===== config.mk =====
export PLATFORM = asap7
export DESIGN_NAME = lane_deskew
export DESIGN_NICKNAME = d
export VERILOG_FILES = /design/src/rtl/lane_deskew.sv
export SDC_FILE = /design/constraint.sdc
export NUM_CORES = 1
export LEC_CHECK = 0
export BUFFER_PORTS_ARGS = -buffer_cell BUFx3_ASAP7_75t_R
export CORE_ASPECT_RATIO = 0.75
export CORE_UTILIZATION = 37
export CORNER = WC
export DETAILED_ROUTE_END_ITERATION = 10
export GPL_ROUTABILITY_DRIVEN = 0
export SLEW_MARGIN = 5
export SYNTH_ARGS = -nofsm -noshare
export SYNTH_HDL_FRONTEND = slang
export SYNTH_SLANG_ARGS = --single-unit
export TNS_END_PERCENT = 50

===== constraint.sdc =====
# times in ps, capacitances in fF
create_clock -name CLK -period 1370 [get_ports CLK]
set_clock_uncertainty 20 [all_clocks]
set_input_delay 68.5 -clock CLK [delete_from_list [all_inputs] [get_ports CLK]]
set_output_delay 68.5 -clock CLK [all_outputs]
set_load 3 [all_outputs]

===== src/rtl/lane_deskew.sv =====
// Four-lane deskew buffer: each lane locks on a COM symbol, buffers into a small FIFO,
// and all lanes are popped together once every head is present and agrees on COM-ness.
module lane_deskew #(
  parameter int            BITS  = 7,
  parameter int            DEPTH = 4,
  parameter logic [BITS:0] COM   = 8'hBC
) (
  input  logic          CLK,
  input  logic          RESET,
  input  logic [BITS:0] LANE0,
  input  logic [BITS:0] LANE1,
  input  logic [BITS:0] LANE2,
  input  logic [BITS:0] LANE3,
  input  logic          DK_0,
  input  logic          DK_1,
  input  logic          DK_2,
  input  logic          DK_3,
  output logic [BITS:0] OUT_LANE0,
  output logic [BITS:0] OUT_LANE1,
  output logic [BITS:0] OUT_LANE2,
  output logic [BITS:0] OUT_LANE3,
  output logic          OUT_DK_0,
  output logic          OUT_DK_1,
  output logic          OUT_DK_2,
  output logic          OUT_DK_3,
  output logic          ALIGNED,
  output logic          DESKEW_ERR
);

  localparam int AW = $clog2(DEPTH);
  localparam logic [AW:0] CNT_FULL = (AW+1)'(DEPTH);

  typedef enum logic [1:0] {ST_SEARCH, ST_ALIGNED, ST_ERROR} state_t;

  logic [BITS:0] sym [4];
  logic [3:0]    dk;

  assign sym[0] = LANE0;
  assign sym[1] = LANE1;
  assign sym[2] = LANE2;
  assign sym[3] = LANE3;
  assign dk     = {DK_3, DK_2, DK_1, DK_0};

  state_t        state_q, state_d;
  logic [BITS:0] mem_q [4][DEPTH];
  logic [BITS:0] mem_d [4][DEPTH];
  logic [AW-1:0] wr_ptr_q [4], wr_ptr_d [4];
  logic [AW-1:0] rd_ptr_q [4], rd_ptr_d [4];
  logic [AW:0]   cnt_q [4], cnt_d [4];
  logic [3:0]    lock_q, lock_d;
  logic [BITS:0] out_lane_q [4], out_lane_d [4];
  logic          out_dk_q, out_dk_d;
  logic          aligned_q, aligned_d;
  logic          err_q, err_d;

  logic [3:0] empty, full, head_com, wr, wren;
  logic       agree, pop, mismatch, ovf, flush;

  always_comb begin
    for (int i = 0; i < 4; i++) begin
      empty[i]    = (cnt_q[i] == '0);
      full[i]     = (cnt_q[i] == CNT_FULL);
      head_com[i] = (mem_q[i][rd_ptr_q[i]] == COM);
      // Unlocked lanes accept only a valid COM; everything is ignored while in ERROR.
      wr[i]       = (state_q != ST_ERROR) && dk[i] && (lock_q[i] || (sym[i] == COM));
    end
    agree    = (&head_com) || (~|head_com);
    pop      = (state_q == ST_ALIGNED) && (~|empty) && agree;
    mismatch = (state_q == ST_ALIGNED) && (~|empty) && !agree;
    ovf      = (|(wr & full)) && !pop;
    flush    = ovf || mismatch || (state_q == ST_ERROR);
    wren     = flush ? 4'b0000 : wr;
    lock_d   = flush ? 4'b0000 : (lock_q | wr);

    mem_d = mem_q;
    for (int i = 0; i < 4; i++) begin
      if (wren[i]) mem_d[i][wr_ptr_q[i]] = sym[i];
      wr_ptr_d[i]   = flush ? '0 : wr_ptr_q[i] + AW'(wren[i]);
      rd_ptr_d[i]   = flush ? '0 : rd_ptr_q[i] + AW'(pop);
      cnt_d[i]      = flush ? '0 : cnt_q[i] + (AW+1)'(wren[i]) - (AW+1)'(pop);
      out_lane_d[i] = pop ? mem_q[i][rd_ptr_q[i]] : out_lane_q[i];
    end

    state_d = state_q;
    case (state_q)
      ST_SEARCH:  if (ovf) state_d = ST_ERROR;
                  else if (&lock_d) state_d = ST_ALIGNED;
      ST_ALIGNED: if (ovf || mismatch) state_d = ST_ERROR;
      default:    state_d = ST_SEARCH;
    endcase

    out_dk_d  = pop;
    aligned_d = (state_d == ST_ALIGNED);
    err_d     = (state_d == ST_ERROR);
  end

  always_ff @(posedge CLK or posedge RESET) begin
    if (RESET) begin
      state_q   <= ST_SEARCH;
      lock_q    <= '0;
      out_dk_q  <= 1'b0;
      aligned_q <= 1'b0;
      err_q     <= 1'b0;
      for (int i = 0; i < 4; i++) begin
        wr_ptr_q[i]   <= '0;
        rd_ptr_q[i]   <= '0;
        cnt_q[i]      <= '0;
        out_lane_q[i] <= '0;
      end
    end else begin
      state_q   <= state_d;
      lock_q    <= lock_d;
      out_dk_q  <= out_dk_d;
      aligned_q <= aligned_d;
      err_q     <= err_d;
      for (int i = 0; i < 4; i++) begin
        wr_ptr_q[i]   <= wr_ptr_d[i];
        rd_ptr_q[i]   <= rd_ptr_d[i];
        cnt_q[i]      <= cnt_d[i];
        out_lane_q[i] <= out_lane_d[i];
      end
    end
  end

  // Symbol storage carries no reset; occupancy counters alone define validity.
  always_ff @(posedge CLK) begin
    mem_q <= mem_d;
  end

  assign OUT_LANE0  = out_lane_q[0];
  assign OUT_LANE1  = out_lane_q[1];
  assign OUT_LANE2  = out_lane_q[2];
  assign OUT_LANE3  = out_lane_q[3];
  assign OUT_DK_0   = out_dk_q;
  assign OUT_DK_1   = out_dk_q;
  assign OUT_DK_2   = out_dk_q;
  assign OUT_DK_3   = out_dk_q;
  assign ALIGNED    = aligned_q;
  assign DESKEW_ERR = err_q;

endmodule


==> results.json, run 1 <==
{
  "status": "finished clean",
  "setup-violations-final": 0,
  "nets": 1276,
  "grt_start_max_net_pins": 112,
  "vias": 10600,
  "ys_warn_count": 1,
  "numCtsBuffers": 17,
  "hold_viol": 0,
  "clkSlewWorstSetupHoldPaths_ps": 21,
  "fin_area_um2": 172,
  "tightest_slew_ps": 259,
  "cts_tree": "done",
  "multi_input_area_um2": 78.1,
  "ys_ff_latch": 195,
  "rows": 65,
  "rrSetupSlack_ps": 254,
  "die-area_um2": 509,
  "start_util_pct": 37.6,
  "synth.area.top_cells": "DFFHQNx1, DFFASRHQNx1, OA211x2",
  "yosys.area.top_type_share_pct": 23.9,
  "die-height_um": 19.8,
  "n_antenna_cell": 0,
  "path_max_fanout": 111,
  "min_path_type": "primary input to async pin",
  "globalRouteOverflowTotal": 0,
  "synth_fa_ha_area_share_pct": 0.522,
  "fin_crit_sh_pct": 81.5,
  "slew_headroom_pct": 19.2,
  "cap_violations": 0,
  "synth-compound-area-share_pct": 34.2,
  "dp_hpwl_um": 2350,
  "clk_latency_ps": 118,
  "port_buffers": 75,
  "grt_pass1_wl_um": 5170,
  "synth_xor_area_share_pct": 2.36,
  "netlist.top_cell.by_area": "DFFHQNx1",
  "r2r_start": "rd_ptr_q[1]",
  "max_freq_mhz": 896,
  "clkSinkCount": 195,
  "rsz0062_at_grt": "false",
  "drv_slew": 0,
  "synth_comb_area_leader": "compound AO/OA/AOI/OAI gates",
  "instances_no_fill": 1377,
  "startpoint": "rd_ptr_q[1]",
  "area_growth_pct": 10.2,
  "layout-drive-gt1-share_pct": 44.7,
  "synthTopCellsByCount": "INVx1, OA211x2, DFFHQNx1",
  "synth_cells": 1121,
  "finalPower_w": 0.000453,
  "root_buffer": "BUFx8",
  "fill_cells": 2050,
  "ios": 76,
  "drt-total-wl_um": 3380,
  "rr_worst_depth": 11,
  "worstPathArrival_ps": 1201,
  "startpoint_type": "flip-flop",
  "drt_iter0_drc": 250,
  "yosysUniqueCellTypes": 41,
  "endpoint_kind": "flip-flop",
  "yosys.area_share.simple_pct": 13.0,
  "postRouteAntennaNets": 0,
  "seqCellArea_um2": 62.7,
  "timing.final.crit_period_ps": 1116,
  "dpl_cell_area_um2": 163,
  "syn_avg_cell_area_um2": 0.139,
  "grt_pass1_vias": 9374,
  "dp.cells": 1324,
  "netlist_area_um2": 156,
  "wl_per_cell_um": 2.45,
  "firstDrtPassIters": 4,
  "power_density_nw_per_um2": 2630,
  "ir_worst_vdd_v": 0.000873,
  "drcViolationCount": 0,
  "p_leak_nw": 2250,
  "async_reset_ff_share_pct": 34.4,
  "synthFlopType": "DFFHQNx1",
  "routed_via_density": 7.68,
  "synth_seq_area_share_pct": 40.1,
  "required_ps": 1455,
  "worstSetupPathType": "flip-flop to flip-flop",
  "h-tree-depth": 4,
  "cts.repair.resized": 0,
  "die_w_um": 25.7,
  "fin_tns_setup_ps": 0,
  "yosysMostFrequentCell": "INVx1",
  "core-area_um2": 416,
  "r2r-end": "mem_q[0]",
  "grt_usage_pct": 8.07,
  "clock_path_buffers": 2
}
[kinds of logic (layout without fill, tap and decap cells)]
kind of cell               Yosys count  after routing
AOI/OAI and AO/OA                  439            439
buffers and inverters              249            309
and+or+nand+nor                    210            210
DFF                                195            195
xor gates and xnor gates            23             23
adders and majority gates            4              4
other                                1             67
[cells in the final DEF, fill, tap and decap left out, drive strengths merged]
master and instances:
AO211 40, AND3 15, AND5 7, NAND2 50, BUF 132, TIEHI 67, AOI21 25, AO221 1
OA21 46, FA 4, DFFHQN 128, OA211 156, NOR2 20, AO21 131, OAI21 16, XOR2 2
OR2 12, AO33 2, OR5 5, AND2 70, NOR3 1, AOI22 4, OR4 8, AND4 3
DFFASRHQN 67, INV 177, NAND3 16, AO22 4, AOI211 14, OR3 3, XNOR2 21
[stage by stage]
stage                     util [%]  setup WS, ps  hold slack, ps
after detailed placement      39.1           276            57.5
after global routing          41.4           217           0.473
after global placement        39.1           281            57.4
after floorplan                  -           500            54.5
final                         41.4           254           0.284
after CTS                     41.4           267           0.383
[repair_timing]
item / CTS / global route
setup buffers: 0 / 0
hold endpoints to repair: 59 / 1
hold buffers: 20 / 1
[critical path, cell delays in order (launching register included)]
cell and delay (ps):
DFFASRHQNx1 156, INVx1 98, OA211x2 96, AOI21x1 32, AND5x1 75, AND5x1 79, OR2x2 69, NAND2x2 44
INVx6 105, BUFx5 142, OAI21x1 79, AO21x2 58
[sequential cells by signal, indices dropped and copies added, names as in the netlist]
register	cells
OUT_DK_0	1
OUT_LANE2	8
state_q	1
mem_q	128
OUT_LANE3	8
OUT_LANE0	8
DESKEW_ERR	1
rd_ptr_q	8
lock_q	4
OUT_LANE1	8
cnt_q	12
wr_ptr_q	8
[layer usage]
| layer | vias up | wire length (um) | track usage, % |
|---|---|---|---|
| M7 | - | 0 | 0 |
| M6 | 0 | 0 | 0 |
| M5 | 0 | 74 | 1.82 |
| M4 | 76 | 231 | 2.02 |
| M3 | 491 | 1540 | 14.8 |
| M2 | 5980 | 1530 | 20.8 |
| M1 | 4033 | - | - |
[worst max path at each step]
stage / endpoint / slack, ps / depth (start not counted)
2_1_floorplan: cnt_q[5] / 500 / 20
3_3_place_gp: mem_q[6] / 281 / 11
3_5_place_dp: mem_q[0] / 276 / 11
4_1_cts: mem_q[2] / 267 / 11
5_1_grt: mem_q[1] / 217 / 11
6_report: mem_q[0] / 254 / 11
[layout make-up]
class,instances,area share (%)
clock buffer,29,4.60
clock inverter,3,0.135
inverter,174,4.52
multi-input combinational,676,45.4
sequential,195,36.4
tap,130,2.20
tie,67,1.70
timing repair buffer,103,5.05
[where the power goes]
part           internal, W  switching [W]  leakage (nW)
Sequential        0.000161      0.0000176           479
Combinational    0.0000658      0.0000572          1600
Clock            0.0000968      0.0000528           174
Total             0.000323       0.000128          2250
(Power assumes the default switching activity.)
==> run 2: changes to the inputs <==
==> constraint.sdc (replaced) <==
# times in ps, capacitances in fF
create_clock -name CLK -period 1019 [get_ports CLK]
set_clock_uncertainty 20 [all_clocks]
set_input_delay 50.95 -clock CLK [delete_from_list [all_inputs] [get_ports CLK]]
set_output_delay 50.95 -clock CLK [all_outputs]
set_load 3 [all_outputs]
==> run 2 against run 1 <==
  * Register-to-register slack got worse by 220 ps
  * First-iteration DRC count is 48% higher
  * Clock power up 23%
  * Global-route usage down 0.082 points
  * Die area did not move
  * Combinational power grew 34%
  * Power grew 31%
  * Fmax grew 13%
  * Clock-buffer cell count fell by 2
  * Cell count increased by 2.3%
  * Highest routed layer unchanged
==> results.json, run 2 (synthesized netlist as in run 1, its figures left out) <==
{
  "largest_reg_flops": 128,
  "routed_via_density": 7.49,
  "n_antenna_cell": 0,
  "grt_start_max_net_pins": 78,
  "rows": 65,
  "drt_iter0_drc": 371,
  "rr_worst_depth": 15,
  "grt_pass1_vias": 9164,
  "worstSetupPathType": "flip-flop to flip-flop",
  "status": "finished clean",
  "startpoint_type": "flip-flop",
  "globalRouteOverflowTotal": 0,
  "setup-violations-final": 0,
  "clock_path_buffers": 2,
  "die-area_um2": 509,
  "slew_headroom_pct": 31.8,
  "clk_latency_ps": 117,
  "drcViolationCount": 0,
  "postRouteAntennaNets": 0,
  "m3_wirelength_um": 1500,
  "clkSlewWorstSetupHoldPaths_ps": 20,
  "power_density_nw_per_um2": 3420,
  "largest-register": "mem_q",
  "post-cts-setup-buffers": 0,
  "h-tree-depth": 4,
  "cts.repair.resized": 0,
  "rsz0062_at_grt": "false",
  "ir_worst_vdd_v": 0.00114,
  "worstPathArrival_ps": 1049,
  "instances_no_fill": 1408,
  "drt-total-wl_um": 3370,
  "ios": 76,
  "timing.final.crit_period_ps": 988,
  "port_buffers": 75,
  "path_max_fanout": 49,
  "layout-drive-gt1-share_pct": 46.0,
  "min_path_type": "primary input to flip-flop",
  "die-height_um": 19.8,
  "root_buffer": "BUFx8",
  "final_cell_mix": "INVx1, OA211x2, DFFHQNx1, BUFx3, AND2x2",
  "clkSinkCount": 195,
  "vias": 10500,
  "required_ps": 1080,
  "area_growth_pct": 11.2,
  "m2_length_um": 1550,
  "wl_m4_um": 248,
  "tightest_slew_ps": 218,
  "p_leak_nw": 2270,
  "cap_violations": 0,
  "top_regs": "mem_q (128), cnt_q (12)",
  "hold_viol": 0,
  "firstDrtPassIters": 4,
  "grt_usage_pct": 7.99,
  "max_freq_mhz": 1010,
  "endpoint_kind": "flip-flop",
  "fill_cells": 2062,
  "nets": 1307,
  "numCtsBuffers": 17,
  "hold_depth": 4,
  "grt_pass1_wl_um": 5110,
  "ctsHoldBuffers": 45,
  "fin_crit_sh_pct": 97.0,
  "cts_tree": "done",
  "dp_hpwl_um": 2400,
  "core-area_um2": 416,
  "start_util_pct": 37.6,
  "drv_slew": 0,
  "dp.cells": 1331,
  "fin_tns_setup_ps": 0,
  "die_w_um": 25.7,
  "layout_commonest_cell": "INVx1",
  "wl_per_cell_um": 2.39,
  "rrSetupSlack_ps": 31
}
run 2: where the power goes:
| group | total, W | internal (W) | leakage (nW) | switching (W) |
|---|---|---|---|---|
| Sequential | 0.000242 | 0.000216 | 479 | 0.0000255 |
| Clock | 0.000185 | 0.000114 | 155 | 0.0000708 |
| Combinational | 0.000168 | 0.0000896 | 1640 | 0.0000765 |
run 2: critical path, cell delays in order (launching register included):
cell and delay [ps]:
DFFASRHQNx1 136, BUFx2 94, NAND2x1 22, OA211x2 60, AO211x2 42, OR5x1 88
AND4x2 43, OR2x2 64, NAND2x2 57, INVx6 54, NAND2x1 45, INVx1 29
FAx1 44, XNOR2x2 64, XNOR2x2 42, AND2x2 27
run 2: metrics by stage:
step | util (%) | setup WS, ps | power (W) | hold slack [ps] | instance area (um2)
2_1_floorplan | - | 149 | 0.000390 | 43.7 | 159
4_1_cts | 41.8 | 37.9 | 0.000597 | 1.88 | 174
5_1_grt | 41.8 | 6.23 | 0.000613 | 2.57 | 174
3_3_place_gp | 39.2 | 59.6 | 0.000410 | 61.1 | 163
6_report | 41.8 | 31.0 | 0.000595 | 4.67 | 174
3_5_place_dp | 39.2 | 47.5 | 0.000411 | 61.4 | 163
run 2: routing by layer:
metal	GRT usage, %	share of wire, %
M7	0	0
M6	0	0
M5	1.70	2.0
M4	2.02	7.4
M3	14.3	45
M2	21.1	46
run 2: area by class of cell:
class / instances / area [um2] / area share, %
clock inverter: 5 / 0.423 / 0.243
sequential: 195 / 62.7 / 36.1
clock buffer: 27 / 6.98 / 4.02
multi-input combinational: 676 / 78.1 / 45.0
timing repair buffer: 134 / 11.1 / 6.37
tie: 67 / 2.93 / 1.69
tap: 130 / 3.79 / 2.18
inverter: 174 / 7.79 / 4.48
run 2: final timing paths:
check                            start          end
max                        rd_ptr_q[4]     cnt_q[2]
min                               DK_1    lock_q[1]
max reg2reg                rd_ptr_q[4]     cnt_q[2]
min in group asynchronous        RESET     OUT_DK_0
min reg2reg                  mem_q[71]    mem_q[71]
max in group asynchronous        RESET  wr_ptr_q[3]
==> run 3: changes to the inputs <==
--- a/config.mk
+++ b/config.mk
@@ -11,6 +11,7 @@
 export CORNER = WC
 export DETAILED_ROUTE_END_ITERATION = 10
 export GPL_ROUTABILITY_DRIVEN = 0
+export MAX_ROUTING_LAYER = M5
 export SLEW_MARGIN = 5
 export SYNTH_ARGS = -nofsm -noshare
 export SYNTH_HDL_FRONTEND = slang
==> run 3 against run 2 <==
  * Flip-flop and latch count is the same
  * Power grew 0.23%
  * Non-clock buffer count shrank 1
  * Die area is the same
  * Critical path depth is the same
==> results.json, run 3 (synthesized netlist as in run 1, its figures left out) <==
{
  "die_w_um": 25.7,
  "r2r_start": "rd_ptr_q[4]",
  "grt_pass1_vias": 9190,
  "n_antenna_cell": 0,
  "grt_start_max_net_pins": 78,
  "globalRouteOverflowTotal": 0,
  "fin_crit_sh_pct": 96.6,
  "m2_usage_pct": 20.7,
  "timing.final.crit_period_ps": 984,
  "power_density_nw_per_um2": 3430,
  "grtUsagem3_pct": 14.3,
  "nets": 1306,
  "clock_path_buffers": 2,
  "numCtsBuffers": 17,
  "wl_per_cell_um": 2.40,
  "r2r-end": "cnt_q[5]",
  "postRouteAntennaNets": 0,
  "ctsHoldBuffers": 44,
  "cts_tree": "done",
  "routed_via_density": 7.58,
  "startpoint_type": "flip-flop",
  "drt_iter0_drc": 365,
  "rows": 65,
  "cts.repair.resized": 0,
  "endpoint_kind": "flip-flop",
  "firstDrtPassIters": 4,
  "vias": 10700,
  "worstSetupPathType": "flip-flop to flip-flop",
  "rrSetupSlack_ps": 35,
  "drcViolationCount": 0,
  "largest-register": "mem_q",
  "hold_viol": 0,
  "root_buffer": "BUFx8",
  "ios": 76,
  "max_freq_mhz": 1020,
  "hold_ws_ps": 3.55,
  "fill_cells": 2019,
  "tightest_slew_ps": 222,
  "clkSinkCount": 195,
  "status": "finished clean",
  "layout-drive-gt1-share_pct": 46.0,
  "dp_hpwl_um": 2390,
  "final_cell_mix": "INVx1, OA211x2, DFFHQNx1, BUFx3, AND2x2",
  "grt_usage_pct": 10.3,
  "drt-total-wl_um": 3370,
  "start_util_pct": 37.6,
  "largest_reg_flops": 128,
  "port_buffers": 75,
  "core-area_um2": 416,
  "min_path_type": "primary input to flip-flop",
  "layout_commonest_cell": "INVx1",
  "area_growth_pct": 11.2,
  "drv_slew": 0,
  "clk_latency_ps": 117,
  "grt_pass1_wl_um": 5100,
  "hold_start": "LANE3[0]",
  "cap_violations": 0,
  "use_m4_pct": 2.04,
  "p_leak_nw": 2270,
  "worstPathArrival_ps": 1045,
  "required_ps": 1080,
  "fin_tns_setup_ps": 0,
  "post-cts-setup-buffers": 0,
  "rr_worst_depth": 15,
  "gr-max-usage-layer": "M2",
  "ir_worst_vdd_v": 0.00133,
  "h-tree-depth": 4,
  "top_regs": "mem_q (128), cnt_q (12)",
  "clkSlewWorstSetupHoldPaths_ps": 20,
  "path_max_fanout": 49,
  "min_to": "mem_q[0]",
  "die-height_um": 19.8,
  "setup-violations-final": 0,
  "slew_headroom_pct": 30.6,
  "rsz0062_at_grt": "false",
  "die-area_um2": 509,
  "hold_depth": 3
}
==> run 3: report_power, final <==
group          switching [W]  leakage [nW]  internal (W)
sequential         0.0000255           479      0.000216
clock              0.0000705           157      0.000116
combinational      0.0000767          1640     0.0000894
total               0.000173          2270      0.000421
==> run 3: layer usage <==
| layer | wire length, um | up-vias |
|---|---|---|
| M6 | 0 | 0 |
| M4 | 251 | 65 |
| M1 | - | 4093 |
| M3 | 1520 | 534 |
| M7 | 0 | - |
| M2 | 1530 | 5968 |
| M5 | 70 | 0 |
==> run 3: layout make-up <==
| cell class | instances | area [um2] | share of cell area [%] |
|---|---|---|---|
| sequential | 195 | 62.7 | 36.1 |
| inverter | 174 | 7.79 | 4.48 |
| multi-input combinational | 676 | 78.1 | 45.0 |
| clock inverter | 5 | 0.408 | 0.235 |
| clock buffer | 27 | 7.07 | 4.07 |
| tap | 130 | 3.79 | 2.18 |
| tie | 67 | 2.93 | 1.69 |
| timing repair buffer | 133 | 11.0 | 6.32 |
==> run 3: worst max-delay path: stages, from the launching register on <==
cell and delay (ps):
DFFASRHQNx1 135, BUFx2 94, NAND2x1 22, OA211x2 60
AO211x2 41, OR5x1 88, AND4x2 43, OR2x2 64
NAND2x2 56, INVx6 55, NAND2x1 59, AOI21x1 27
FAx1 39, XNOR2x2 65, XNOR2x2 43, AND2x2 28
==> run 3: worst max path at each step <==
stage                start        to  slack [ps]  depth (start not counted)
2_1_floorplan  rd_ptr_q[0]  cnt_q[5]         149                         20
3_3_place_gp   rd_ptr_q[4]  cnt_q[5]          60                         15
3_5_place_dp   rd_ptr_q[4]  cnt_q[5]          50                         15
4_1_cts        rd_ptr_q[4]  cnt_q[5]          42                         15
5_1_grt        rd_ptr_q[4]  cnt_q[5]          14                         15
6_report       rd_ptr_q[4]  cnt_q[5]          35                         15
==> run 3: stage by stage <==
step	area, um2	power (W)	util [%]	std cells	setup WS, ps
after detailed placement	163	0.000411	39.2	1331	50.5
after CTS	174	0.000598	41.8	1407	41.8
after global placement	163	0.000410	39.2	1331	59.6
after global routing	174	0.000614	41.8	1407	13.6
after floorplan	159	0.000390	-	1187	149
final	174	0.000596	41.8	1407	35.0
